[config.mk]
export PLATFORM = asap7
export DESIGN_NAME = stage_id_pipe
export DESIGN_NICKNAME = d
export VERILOG_FILES = /design/src/rtl/id_pkg.sv /design/src/rtl/id_regfile.sv /design/src/rtl/stage_id_pipe.sv
export SDC_FILE = /design/constraint.sdc
export NUM_CORES = 2
export LEC_CHECK = 0
export BUFFER_PORTS_ARGS = -buffer_cell BUFx2_ASAP7_75t_R
export CAP_MARGIN = 0
export CORE_MARGIN = 1
export CORE_UTILIZATION = 50
export CORNER = BC
export DETAILED_ROUTE_END_ITERATION = 7
export PLACE_DENSITY_LB_ADDON = 0.05
export SYNTH_ARGS = -nofsm -noshare
export SYNTH_HDL_FRONTEND = slang
export SYNTH_SLANG_ARGS = --single-unit
[constraint.sdc]
# times in ps, capacitances in fF
create_clock -name clk -period 2260 [get_ports clk]
set_clock_uncertainty 15 [all_clocks]
set_input_delay 113 -clock clk [delete_from_list [all_inputs] [get_ports clk]]
set_output_delay 113 -clock clk [all_outputs]
set_load 2 [all_outputs]
[src/rtl/id_pkg.sv]
// Shared decode definitions for the ID stage: opcodes, control encodings,
// the control bundle carried through ID/EX and small decode helpers.
package id_pkg;

    // Opcodes (instr[31:26])
    localparam logic [5:0] OP_RTYPE = 6'h00;
    localparam logic [5:0] OP_J     = 6'h02;
    localparam logic [5:0] OP_JAL   = 6'h03;
    localparam logic [5:0] OP_BEQ   = 6'h04;
    localparam logic [5:0] OP_BNE   = 6'h05;
    localparam logic [5:0] OP_ADDI  = 6'h08;
    localparam logic [5:0] OP_SLTI  = 6'h0A;
    localparam logic [5:0] OP_ANDI  = 6'h0C;
    localparam logic [5:0] OP_ORI   = 6'h0D;
    localparam logic [5:0] OP_LUI   = 6'h0F;
    localparam logic [5:0] OP_LB    = 6'h20;
    localparam logic [5:0] OP_LH    = 6'h21;
    localparam logic [5:0] OP_LW    = 6'h23;
    localparam logic [5:0] OP_LBU   = 6'h24;
    localparam logic [5:0] OP_LHU   = 6'h25;
    localparam logic [5:0] OP_SB    = 6'h28;
    localparam logic [5:0] OP_SH    = 6'h29;
    localparam logic [5:0] OP_SW    = 6'h2B;

    // ALU operation class handed to execute
    localparam logic [1:0] ALU_OP_ADD    = 2'd0;
    localparam logic [1:0] ALU_OP_BRANCH = 2'd1;
    localparam logic [1:0] ALU_OP_RTYPE  = 2'd2;
    localparam logic [1:0] ALU_OP_IMM    = 2'd3;

    // Destination register select and write-back source select
    localparam logic [1:0] REG_DST_RT = 2'd0;
    localparam logic [1:0] REG_DST_RD = 2'd1;
    localparam logic [1:0] REG_DST_RA = 2'd2;
    localparam logic [1:0] WB_SEL_ALU = 2'd0;
    localparam logic [1:0] WB_SEL_MEM = 2'd1;
    localparam logic [1:0] WB_SEL_PC  = 2'd2;

    // Memory access sizes
    localparam logic [2:0] LD_SIZE_W  = 3'd0;
    localparam logic [2:0] LD_SIZE_H  = 3'd1;
    localparam logic [2:0] LD_SIZE_B  = 3'd2;
    localparam logic [2:0] LD_SIZE_HU = 3'd5;
    localparam logic [2:0] LD_SIZE_BU = 3'd6;
    localparam logic [1:0] ST_SIZE_W  = 2'd0;
    localparam logic [1:0] ST_SIZE_H  = 2'd1;
    localparam logic [1:0] ST_SIZE_B  = 2'd2;

    // How the 16-bit immediate is widened
    typedef enum logic [1:0] {
        IMM_SEXT = 2'd0,
        IMM_ZEXT = 2'd1,
        IMM_LUI  = 2'd2
    } imm_sel_e;

    // Control bundle carried through ID/EX; all-zero is a bubble
    typedef struct packed {
        logic [1:0] reg_dst;
        logic [1:0] alu_op;
        logic [1:0] mem_to_reg;
        logic       alu_src;
        logic       mem_read;
        logic       mem_write;
        logic       reg_write;
        logic       branch;
        logic       bne;
        logic       jump;
        logic       illegal;
        logic [2:0] ld_size;
        logic [1:0] st_size;
    } ctrl_t;

    function automatic logic [2:0] ld_size_of(input logic [5:0] op);
        case (op)
            OP_LH:   return LD_SIZE_H;
            OP_LB:   return LD_SIZE_B;
            OP_LHU:  return LD_SIZE_HU;
            OP_LBU:  return LD_SIZE_BU;
            default: return LD_SIZE_W;
        endcase
    endfunction

    function automatic logic [1:0] st_size_of(input logic [5:0] op);
        case (op)
            OP_SH:   return ST_SIZE_H;
            OP_SB:   return ST_SIZE_B;
            default: return ST_SIZE_W;
        endcase
    endfunction

endpackage

[src/rtl/id_regfile.sv]
// Decode-stage register file: 2**REG_AW x XLEN, two combinational read
// ports, one write port. r0 reads as zero and is never written.
// ID_WB_BYPASS_EN: forward a same-cycle write-back to the read ports.
module id_regfile
    import id_pkg::*;
#(
    parameter int XLEN   = 32,
    parameter int REG_AW = 5
) (
    input  logic              clk,
    input  logic              reset,
    input  logic              we_i,
    input  logic [REG_AW-1:0] waddr_i,
    input  logic [XLEN-1:0]   wdata_i,
    input  logic [REG_AW-1:0] raddr1_i,
    input  logic [REG_AW-1:0] raddr2_i,
    output logic [XLEN-1:0]   rdata1_o,
    output logic [XLEN-1:0]   rdata2_o
);
    localparam int NREG = 2 ** REG_AW;

    logic [XLEN-1:0] regs_q [NREG];

    // Write port; r0 is left at its reset value forever
    always_ff @(posedge clk or posedge reset) begin
        if (reset) begin
            for (int i = 0; i < NREG; i++) regs_q[i] <= '0;
        end else if (we_i && (waddr_i != '0)) begin
            regs_q[waddr_i] <= wdata_i;
        end
    end

    // Combinational reads, optionally seeing the write in flight
    always_comb begin
        rdata1_o = (raddr1_i == '0) ? '0 : regs_q[raddr1_i];
        rdata2_o = (raddr2_i == '0) ? '0 : regs_q[raddr2_i];
`ifdef ID_WB_BYPASS_EN
        if (we_i && (waddr_i != '0) && (waddr_i == raddr1_i)) rdata1_o = wdata_i;
        if (we_i && (waddr_i != '0) && (waddr_i == raddr2_i)) rdata2_o = wdata_i;
`else
        // Without bypass the read sees the pre-write value; the compiler
        // keeps producer and consumer far enough apart.
`endif
    end

endmodule

[src/rtl/stage_id_pipe.sv]
// MIPS instruction-decode stage: register file, opcode decode, immediate
// widening, load-use hazard detection and the ID/EX pipeline register.
// Optional feature macro: ID_WB_BYPASS_EN (write-back to read bypass, in
// id_regfile).
module stage_id_pipe
    import id_pkg::*;
#(
    parameter int XLEN   = 32,
    parameter int REG_AW = 5,
    parameter int PC_W   = 32
) (
    input  logic              clk,
    input  logic              reset,
    input  logic              id_valid,
    input  logic [31:0]       id_instr,
    input  logic [PC_W-1:0]   id_pc,
    input  logic              flush,
    input  logic              wb_we,
    input  logic [REG_AW-1:0] wb_addr,
    input  logic [XLEN-1:0]   wb_data,
    output logic              stall,
    output logic              ex_valid,
    output logic [PC_W-1:0]   ex_pc,
    output logic [XLEN-1:0]   ex_rs_data,
    output logic [XLEN-1:0]   ex_rt_data,
    output logic [XLEN-1:0]   ex_imm,
    output logic [REG_AW-1:0] ex_rs,
    output logic [REG_AW-1:0] ex_rt,
    output logic [REG_AW-1:0] ex_rd,
    output logic [5:0]        ex_funct,
    output logic [1:0]        ex_reg_dst,
    output logic [1:0]        ex_alu_op,
    output logic [1:0]        ex_mem_to_reg,
    output logic              ex_alu_src,
    output logic              ex_mem_read,
    output logic              ex_mem_write,
    output logic              ex_reg_write,
    output logic              ex_branch,
    output logic              ex_bne,
    output logic              ex_jump,
    output logic              ex_illegal,
    output logic [2:0]        ex_ld_size,
    output logic [1:0]        ex_st_size
);
    // Instruction fields
    logic [5:0]        op;
    logic [5:0]        funct;
    logic [15:0]       imm16;
    logic [REG_AW-1:0] rs, rt, rd;

    assign op    = id_instr[31:26];
    assign funct = id_instr[5:0];
    assign imm16 = id_instr[15:0];
    assign rs    = REG_AW'(id_instr[25:21]);
    assign rt    = REG_AW'(id_instr[20:16]);
    assign rd    = REG_AW'(id_instr[15:11]);

    logic [XLEN-1:0] rs_rdata, rt_rdata;

    id_regfile #(.XLEN(XLEN), .REG_AW(REG_AW)) u_regfile (
        .clk      (clk),
        .reset    (reset),
        .we_i     (wb_we),
        .waddr_i  (wb_addr),
        .wdata_i  (wb_data),
        .raddr1_i (rs),
        .raddr2_i (rt),
        .rdata1_o (rs_rdata),
        .rdata2_o (rt_rdata)
    );

    // Opcode decode into controls, operand usage and immediate kind
    ctrl_t    ctrl;
    logic     uses_rs, uses_rt;
    imm_sel_e imm_sel;

    always_comb begin
        ctrl    = '0;
        uses_rs = 1'b1;
        uses_rt = 1'b0;
        imm_sel = IMM_SEXT;
        case (op)
            OP_RTYPE: begin
                ctrl.reg_dst   = REG_DST_RD;
                ctrl.alu_op    = ALU_OP_RTYPE;
                ctrl.reg_write = 1'b1;
                uses_rt        = 1'b1;
            end
            OP_LB, OP_LH, OP_LW, OP_LBU, OP_LHU: begin
                ctrl.alu_src    = 1'b1;
                ctrl.mem_read   = 1'b1;
                ctrl.mem_to_reg = WB_SEL_MEM;
                ctrl.reg_write  = 1'b1;
                ctrl.ld_size    = ld_size_of(op);
            end
            OP_SB, OP_SH, OP_SW: begin
                ctrl.alu_src   = 1'b1;
                ctrl.mem_write = 1'b1;
                ctrl.st_size   = st_size_of(op);
                uses_rt        = 1'b1;
            end
            OP_BEQ, OP_BNE: begin
                ctrl.branch = 1'b1;
                ctrl.bne    = (op == OP_BNE);
                ctrl.alu_op = ALU_OP_BRANCH;
                uses_rt     = 1'b1;
            end
            OP_ADDI, OP_SLTI, OP_ANDI, OP_ORI, OP_LUI: begin
                ctrl.alu_src   = 1'b1;
                ctrl.reg_write = 1'b1;
                ctrl.alu_op    = ALU_OP_IMM;
                if (op == OP_ANDI || op == OP_ORI) imm_sel = IMM_ZEXT;
                if (op == OP_LUI) begin
                    imm_sel = IMM_LUI;
                    uses_rs = 1'b0;
                end
            end
            OP_J: begin
                ctrl.jump = 1'b1;
                uses_rs   = 1'b0;
            end
            OP_JAL: begin
                ctrl.jump       = 1'b1;
                ctrl.reg_write  = 1'b1;
                ctrl.reg_dst    = REG_DST_RA;
                ctrl.mem_to_reg = WB_SEL_PC;
                uses_rs         = 1'b0;
            end
            default: ctrl.illegal = 1'b1;
        endcase
    end

    // Immediate widening to XLEN; works for any XLEN >= 16, lui result is
    // the 32-bit {imm16,16'b0} sign-extended or truncated to XLEN
    logic [XLEN-1:0] imm_ext;

    always_comb begin
        imm_ext = '0;
        for (int i = 0; i < XLEN; i++) begin
            case (imm_sel)
                IMM_ZEXT: imm_ext[i] = (i < 16) ? imm16[4'(i % 16)] : 1'b0;
                IMM_LUI:  imm_ext[i] = (i < 16) ? 1'b0 :
                                       (i < 32) ? imm16[4'(i % 16)] : imm16[15];
                default:  imm_ext[i] = (i < 16) ? imm16[4'(i % 16)] : imm16[15];
            endcase
        end
    end

    // ID/EX state
    logic              ex_valid_q,   ex_valid_d;
    logic [PC_W-1:0]   ex_pc_q,      ex_pc_d;
    logic [XLEN-1:0]   ex_rs_data_q, ex_rs_data_d;
    logic [XLEN-1:0]   ex_rt_data_q, ex_rt_data_d;
    logic [XLEN-1:0]   ex_imm_q,     ex_imm_d;
    logic [REG_AW-1:0] ex_rs_q,      ex_rs_d;
    logic [REG_AW-1:0] ex_rt_q,      ex_rt_d;
    logic [REG_AW-1:0] ex_rd_q,      ex_rd_d;
    logic [5:0]        ex_funct_q,   ex_funct_d;
    ctrl_t             ex_ctrl_q,    ex_ctrl_d;

    // Load-use hazard against the load sitting in ID/EX; a flush wins
    assign stall = id_valid & ex_valid_q & ex_ctrl_q.mem_read & (ex_rt_q != '0) &
                   ((uses_rs & (rs == ex_rt_q)) | (uses_rt & (rt == ex_rt_q))) &
                   ~flush;

    // Next ID/EX contents: decoded instruction or an all-zero bubble
    always_comb begin
        ex_valid_d   = 1'b0;
        ex_pc_d      = '0;
        ex_rs_data_d = '0;
        ex_rt_data_d = '0;
        ex_imm_d     = '0;
        ex_rs_d      = '0;
        ex_rt_d      = '0;
        ex_rd_d      = '0;
        ex_funct_d   = '0;
        ex_ctrl_d    = '0;
        if (id_valid && !flush && !stall) begin
            ex_valid_d   = 1'b1;
            ex_pc_d      = id_pc;
            ex_rs_data_d = rs_rdata;
            ex_rt_data_d = rt_rdata;
            ex_imm_d     = imm_ext;
            ex_rs_d      = rs;
            ex_rt_d      = rt;
            ex_rd_d      = rd;
            ex_funct_d   = funct;
            ex_ctrl_d    = ctrl;
        end
    end

    // ID/EX pipeline register
    always_ff @(posedge clk or posedge reset) begin
        if (reset) begin
            ex_valid_q   <= 1'b0;
            ex_pc_q      <= '0;
            ex_rs_data_q <= '0;
            ex_rt_data_q <= '0;
            ex_imm_q     <= '0;
            ex_rs_q      <= '0;
            ex_rt_q      <= '0;
            ex_rd_q      <= '0;
            ex_funct_q   <= '0;
            ex_ctrl_q    <= '0;
        end else begin
            ex_valid_q   <= ex_valid_d;
            ex_pc_q      <= ex_pc_d;
            ex_rs_data_q <= ex_rs_data_d;
            ex_rt_data_q <= ex_rt_data_d;
            ex_imm_q     <= ex_imm_d;
            ex_rs_q      <= ex_rs_d;
            ex_rt_q      <= ex_rt_d;
            ex_rd_q      <= ex_rd_d;
            ex_funct_q   <= ex_funct_d;
            ex_ctrl_q    <= ex_ctrl_d;
        end
    end

    assign ex_valid      = ex_valid_q;
    assign ex_pc         = ex_pc_q;
    assign ex_rs_data    = ex_rs_data_q;
    assign ex_rt_data    = ex_rt_data_q;
    assign ex_imm        = ex_imm_q;
    assign ex_rs         = ex_rs_q;
    assign ex_rt         = ex_rt_q;
    assign ex_rd         = ex_rd_q;
    assign ex_funct      = ex_funct_q;
    assign ex_reg_dst    = ex_ctrl_q.reg_dst;
    assign ex_alu_op     = ex_ctrl_q.alu_op;
    assign ex_mem_to_reg = ex_ctrl_q.mem_to_reg;
    assign ex_alu_src    = ex_ctrl_q.alu_src;
    assign ex_mem_read   = ex_ctrl_q.mem_read;
    assign ex_mem_write  = ex_ctrl_q.mem_write;
    assign ex_reg_write  = ex_ctrl_q.reg_write;
    assign ex_branch     = ex_ctrl_q.branch;
    assign ex_bne        = ex_ctrl_q.bne;
    assign ex_jump       = ex_ctrl_q.jump;
    assign ex_illegal    = ex_ctrl_q.illegal;
    assign ex_ld_size    = ex_ctrl_q.ld_size;
    assign ex_st_size    = ex_ctrl_q.st_size;

endmodule

# ---- After elaboration in Yosys (flattened, before gate mapping)
# Index checks and enable logic that the tools add are counted.
# W data, S select, Z words.
dict set report word_totals {
  ff_bits 1193
}
dict set report classes {
  magnitude_cmp 4
  n_eq_ne 21
  mux 59
  bitwise_logic 12
  reduce_logical 21
}
# cell n
set op_table {}
lappend op_table {{$bwmux W1024} 1}
lappend op_table {{$mux W32} 11}
lappend op_table {{$bmux W32 S5} 2}
lappend op_table {{$demux W32 S5} 1}
lappend op_table {{$eq A6 B6 Y1 const B} 8}
lappend op_table {{$eq A6 B4 Y1 const B} 5}
lappend op_table {{$pmux W1 S2} 10}
lappend op_table {{$mux W1} 19}
lappend op_table {{$mux W19} 1}
lappend op_table {{$ge A6 B6 Y1 const B} 3}
lappend op_table {{$not A5 Y6} 3}
lappend op_table {{$reduce_or A18 Y1} 1}
lappend op_table {{$mux W5} 3}
lappend op_table {{$reduce_or A13 Y1} 1}
lappend op_table {{$eq A6 B2 Y1 const B} 2}
lappend op_table {{$eq A6 B3 Y1 const B} 2}
lappend op_table {{$pmux W2 S2} 3}
lappend op_table {{$pmux W3 S4} 1}
lappend op_table {{$reduce_or A12 Y1} 1}
lappend op_table {{$eq A5 B5 Y1} 2}
lappend op_table {{$logic_not A5 Y1} 2}
lappend op_table {{$reduce_bool A5 Y1} 2}
lappend op_table {{$reduce_or A5 Y1} 2}
lappend op_table {{$mux W2} 4}
lappend op_table {{other kinds (16)} 27}

# ---- Logic depth before layout (Yosys ltp)
dict set report logic_depth {
  depth_word 10
  mapped_depth 10
  depth_no_buf 6
}

# ---- Cells and area by module
# A second synthesis with hierarchy kept.
dict set report unflattened {
  cells_unflattened 7519
  hier_area_um2 1025.280
}
# mod n_inst cells_each area_per_inst_um2 seq_area_each_um2
set modules_own_cells {}
lappend modules_own_cells {id_regfile 1 6946 927.536 376.047}
lappend modules_own_cells {stage_id_pipe 1 573 97.744 57.620}

# ---- Worst setup path before layout
# Ideal clock, no wire load.
dict set report synth_path {
  path_kind {input to output}
  startpoint {input port id_instr[16]}
  endpoint {output port stall}
  arrival_time_ps 221.6
  required_ps 2132.0
  setup_slack_ps 1910.4
  path_stages 6
  path_buffers 1
  cell_sequence {BUFx3 XNOR2x1 OR4x1 OR3x1 OA22x2 NOR2x1}
}
dict set report synth_via {
  elab_chain_cells 5
}
# element line_no
set synth_rtl {}
lappend synth_rtl {{from (decl)} stage_id_pipe.sv:15} ;# input logic [31:0] id_instr,
lappend synth_rtl {{$eq A5 B5 Y1} stage_id_pipe.sv:163} ;# ((uses_rs & (rs == ex_rt_q)) | (uses_rt & (rt == ex_rt_q))) &
lappend synth_rtl {{$and A1 B1 Y1} stage_id_pipe.sv:163}
lappend synth_rtl {{$or A1 B1 Y1} stage_id_pipe.sv:163}
lappend synth_rtl {{$and A1 B1 Y1} stage_id_pipe.sv:162} ;# assign stall = id_valid & ex_valid_q & ex_ctrl_q.mem_read & (ex_rt_q != '0) &
lappend synth_rtl {{$and A1 B1 Y1} stage_id_pipe.sv:163}
lappend synth_rtl {{to (decl)} stage_id_pipe.sv:21} ;# output logic stall,
# Every way passes these cells.

# ---- Worst setup path after layout
dict set report layout_path {
  startpoint {input port id_instr[16]}
  endpoint {register ex_rt_data_q[8] (netlist: ex_rt_data[8])}
}
dict set report layout_via {
  elab_chain_cells 8
}
# element line_no
set layout_rtl {}
lappend layout_rtl {{parallel branches: the longest is 7 deep, another holds $bmux W32 S5} -}
lappend layout_rtl {{$mux W32 (*)} stage_id_pipe.sv:178} ;# if (id_valid && !flush && !stall) begin
lappend layout_rtl {{net ex_rt_data_d[8]} stage_id_pipe.sv:153} ;# logic [XLEN-1:0] ex_rt_data_q, ex_rt_data_d;
lappend layout_rtl {{to (signal assigned)} stage_id_pipe.sv:209} ;# ex_rt_data_q <= ex_rt_data_d;
lappend layout_rtl {{to (decl)} stage_id_pipe.sv:153}
# Mark *: on every way through the listed nets, which the timed path passes. The select of a mux whose other input is x is not followed.
# A chain may end at the register's enable or synchronous reset.

==> out/qor.csv <==
stage;metric;value;unit
routing;routed_via_density;8.724;
finish;insertedDiodeCount;0;
critical_path;required;2313;ps
global_route;grt_pass1_wl;42080;µm
finish;layout.nets;8450;
synthesis;synth_cells;7509;
synthesis;post_synth_num_cell_types;39;
critical_path;worstSetupPathType;in2reg;
cts;postCtsHoldBufs;0;
global_route;grt_pass1_vias;63234;
routing;via_count;76831;
routing;drc;0;
cts;cts_tree;done;
run_status;violations;max-slew violations;
finish;largest_reg_flops;992;
timing;relSlewSlack;-0.08413;
cts;clock_latency;80;ps
placed_design;globalplace.congestion;0.5770;
cts;cts_sinks;1144;
timing;slew_violations;84;
cts;postCtsSetupRepairBufs;0;
floorplan;core;0.001994;mm²
synthesis;yosysMostFrequentCell;NAND2x1;
global_route;grt-ovfl-total;0;
synthesis;synth.top_cell.area_share;0.4316;
timing;min_period;559.4;ps
synthesis;yosys-top-cells-count;NAND2x1, DFFASRHQNx1, OA21x2;
floorplan;row_count;165;
routing;wl;30050;µm
floorplan;initial_core_util;0.5038;
critical_path;arrival;612;ps
floorplan;die_y;46.83;µm
power_and_ir_drop;leakage;571.8;nW
cts;numCtsBuffers;66;
cts;path_clk_slew;20;ps
critical_path;crit_path_start_kind;primary input;
placed_design;placed_cells;8687;
timing;fin_crit_sh;0.2475;
floorplan;die_area;0.002193;mm²
finish;finalNonFillerCells;8807;
finish;drive_gt1_frac;0.3184;
synthesis;synth.largest_area_cell;DFFASRHQNx1;
routing;wire_per_inst;3.412;µm
power_and_ir_drop;p_per_area;2243;mW/mm²
job;max-cap-violations;0;
placed_design;dp_hpwl;16270;µm
power_and_ir_drop;peakVddDrop;1.026;mV
cts;cts_htree_levels;3;
timing;final.setup.tns;0;ps
floorplan;die_w;46.83;µm
critical_path;end_kind;flip-flop;
synthesis;yosys_warnings;1;
global_route;grt_max_degree;127;
routing;drtIter0Drc;2321;
cts;clk_path_buf_depth;3;
cts;clock_tree.root_cell;BUFx16f;
timing;fmax;1788;MHz
global_route;grt_use_total;0.1581;
timing;rsz0062_at_grt;no;
cts;cts_resized;0;
timing;hold_viol;0;
synthesis;syn_area;0.001005;mm²
timing;worstMarginPinSlew;346.9;ps
floorplan;pin_count;276;
synthesis;synth.area.top_cells;DFFASRHQNx1, NAND2x1, OA21x2;
finish;area_growth;7.492;%
min_path;hold_class;in2reg;
timing;setup_violations;0;
synthesis;synth_flop_cell;DFFASRHQNx1;
synthesis;avgSynthCellArea;0.1338;µm²
run_status;status;finished with violations;
synthesis;synth_seq_area_share;0.4316;
synthesis;ys_seq_elements;1144;
finish;top_register;u_regfile.regs_q;
routing;dr.pass1.iters;5;
synthesis;async_flop_share;1.000;
critical_path;cp_max_fo;118;
placed_design;portBuffers;264;
routing;antenna_left;0;
==> final timing paths <==
check | to | depth (start not counted) | start | slack (ps)
hold / removal | ex_pc[6]$_DFF_PP0_ | 2 | id_pc[6] | 27
min in group asynchronous | u_regfile.regs_q[306]$_DFFE_PP0P_ | 2 | reset | 27
max in group asynchronous | u_regfile.regs_q[286]$_DFFE_PP0P_ | 6 | reset | 1764
hold reg to reg | u_regfile.regs_q[890]$_DFFE_PP0P_ | 2 | u_regfile.regs_q[890]$_DFFE_PP0P_ | 33
setup reg to reg | ex_rs_data[9]$_DFF_PP0_ | 6 | ex_rt[2]$_DFF_PP0_ | 1915
setup / recovery | ex_rt_data[8]$_DFF_PP0_ | 8 | id_instr[16] | 1701
==> critical path, cell delays in order <==
cell     delay, ps
BUFx8           21
BUFx6f          53
BUFx3           67
BUFx3           62
OA211x2         48
OR3x1           21
AO33x2          31
OA21x2          19
==> through the flow <==
stage                       util  setup slack (ps)  cell area [µm²]  hold slack, ps  power (mW)
final                     0.5416              1701             1080           26.88       2.423
after CTS                 0.5413              1806             1079           14.72       2.415
after detailed placement  0.5227              1717             1042           32.71       1.662
after floorplan                -              1021             1055           31.91       1.634
after global routing      0.5416              1739             1080           19.42       2.479
after global placement    0.5223              1683             1042           32.87       1.657
==> placed cells by master, fill, tap and decap left out, types with 3 or more instances in the layout <==
master,count
TIEHIx1,1144
AO32x1,32
NAND2x2,4
XNOR2x2,8
OR5x2,4
OA211x2,703
BUFx3,85
INVx4,7
AO22x1,10
AND4x1,8
AOI221x1,31
OR3x1,293
OR4x1,5
BUFx6f,18
TIELOx1,8
AO221x1,125
OA21x2,1035
AND2x4,20
OR4x2,12
DFFASRHQNx1,1144
BUFx2,272
AO33x2,64
OR3x2,7
NOR2x1,71
INVx1,750
OAI21x1,90
OR2x2,84
BUFx16f,13
AO21x1,396
BUFx12,11
NAND2x1,1584
AND3x1,19
AND5x1,3
INVx3,7
BUFx8,11
AND2x2,231
BUFx24,64
==> area by class of cell <==
cell class / count / area [µm²]
clock buffer: 105 / 35.79
clock inverter: 13 / 1.341
fill: 10580 / 914.2
inverter: 757 / 33.34
multi-input combinational: 4853 / 482.7
sequential: 1144 / 433.7
tap: 413 / 12.04
tie: 1152 / 50.39
timing repair buffer: 370 / 30.85
==> power breakdown <==
part	switching [mW]	leakage, nW	internal (mW)
logic	0.286	394	0.373
registers	0.138	141	0.862
clock network	0.291	37.3	0.472
total	0.715	572	1.71
==> kinds of logic (layout without fill, tap and decap cells) <==
kind of cell	count (synthesis)	in the layout	share of synthesized area
AO/OA/AOI/OAI	2493	2493	0.2715
AND/OR/NAND/NOR	2349	2349	0.2065
buffers and inverters	1510	1245	0.08854
flip-flops	1144	1144	0.4316
XOR/XNOR	10	10	0.001625
other	2	1152	0.00008706
adder cells (fa/ha/maj)	1	1	0.0001306
==> metal layers <==
| layer | vias to the layer above | global-route usage | routed length [µm] |
|---|---|---|---|
| M1 | 25763 | - | - |
| M2 | 44668 | 0.3813 | 10660 |
| M3 | 6032 | 0.3293 | 14880 |
| M4 | 362 | 0.04280 | 4014 |
| M5 | 6 | 0.02009 | 490 |
| M6 | 0 | 0 | 7 |
| M7 | - | 0 | 0 |
Power figures use the tool's default switching activity.
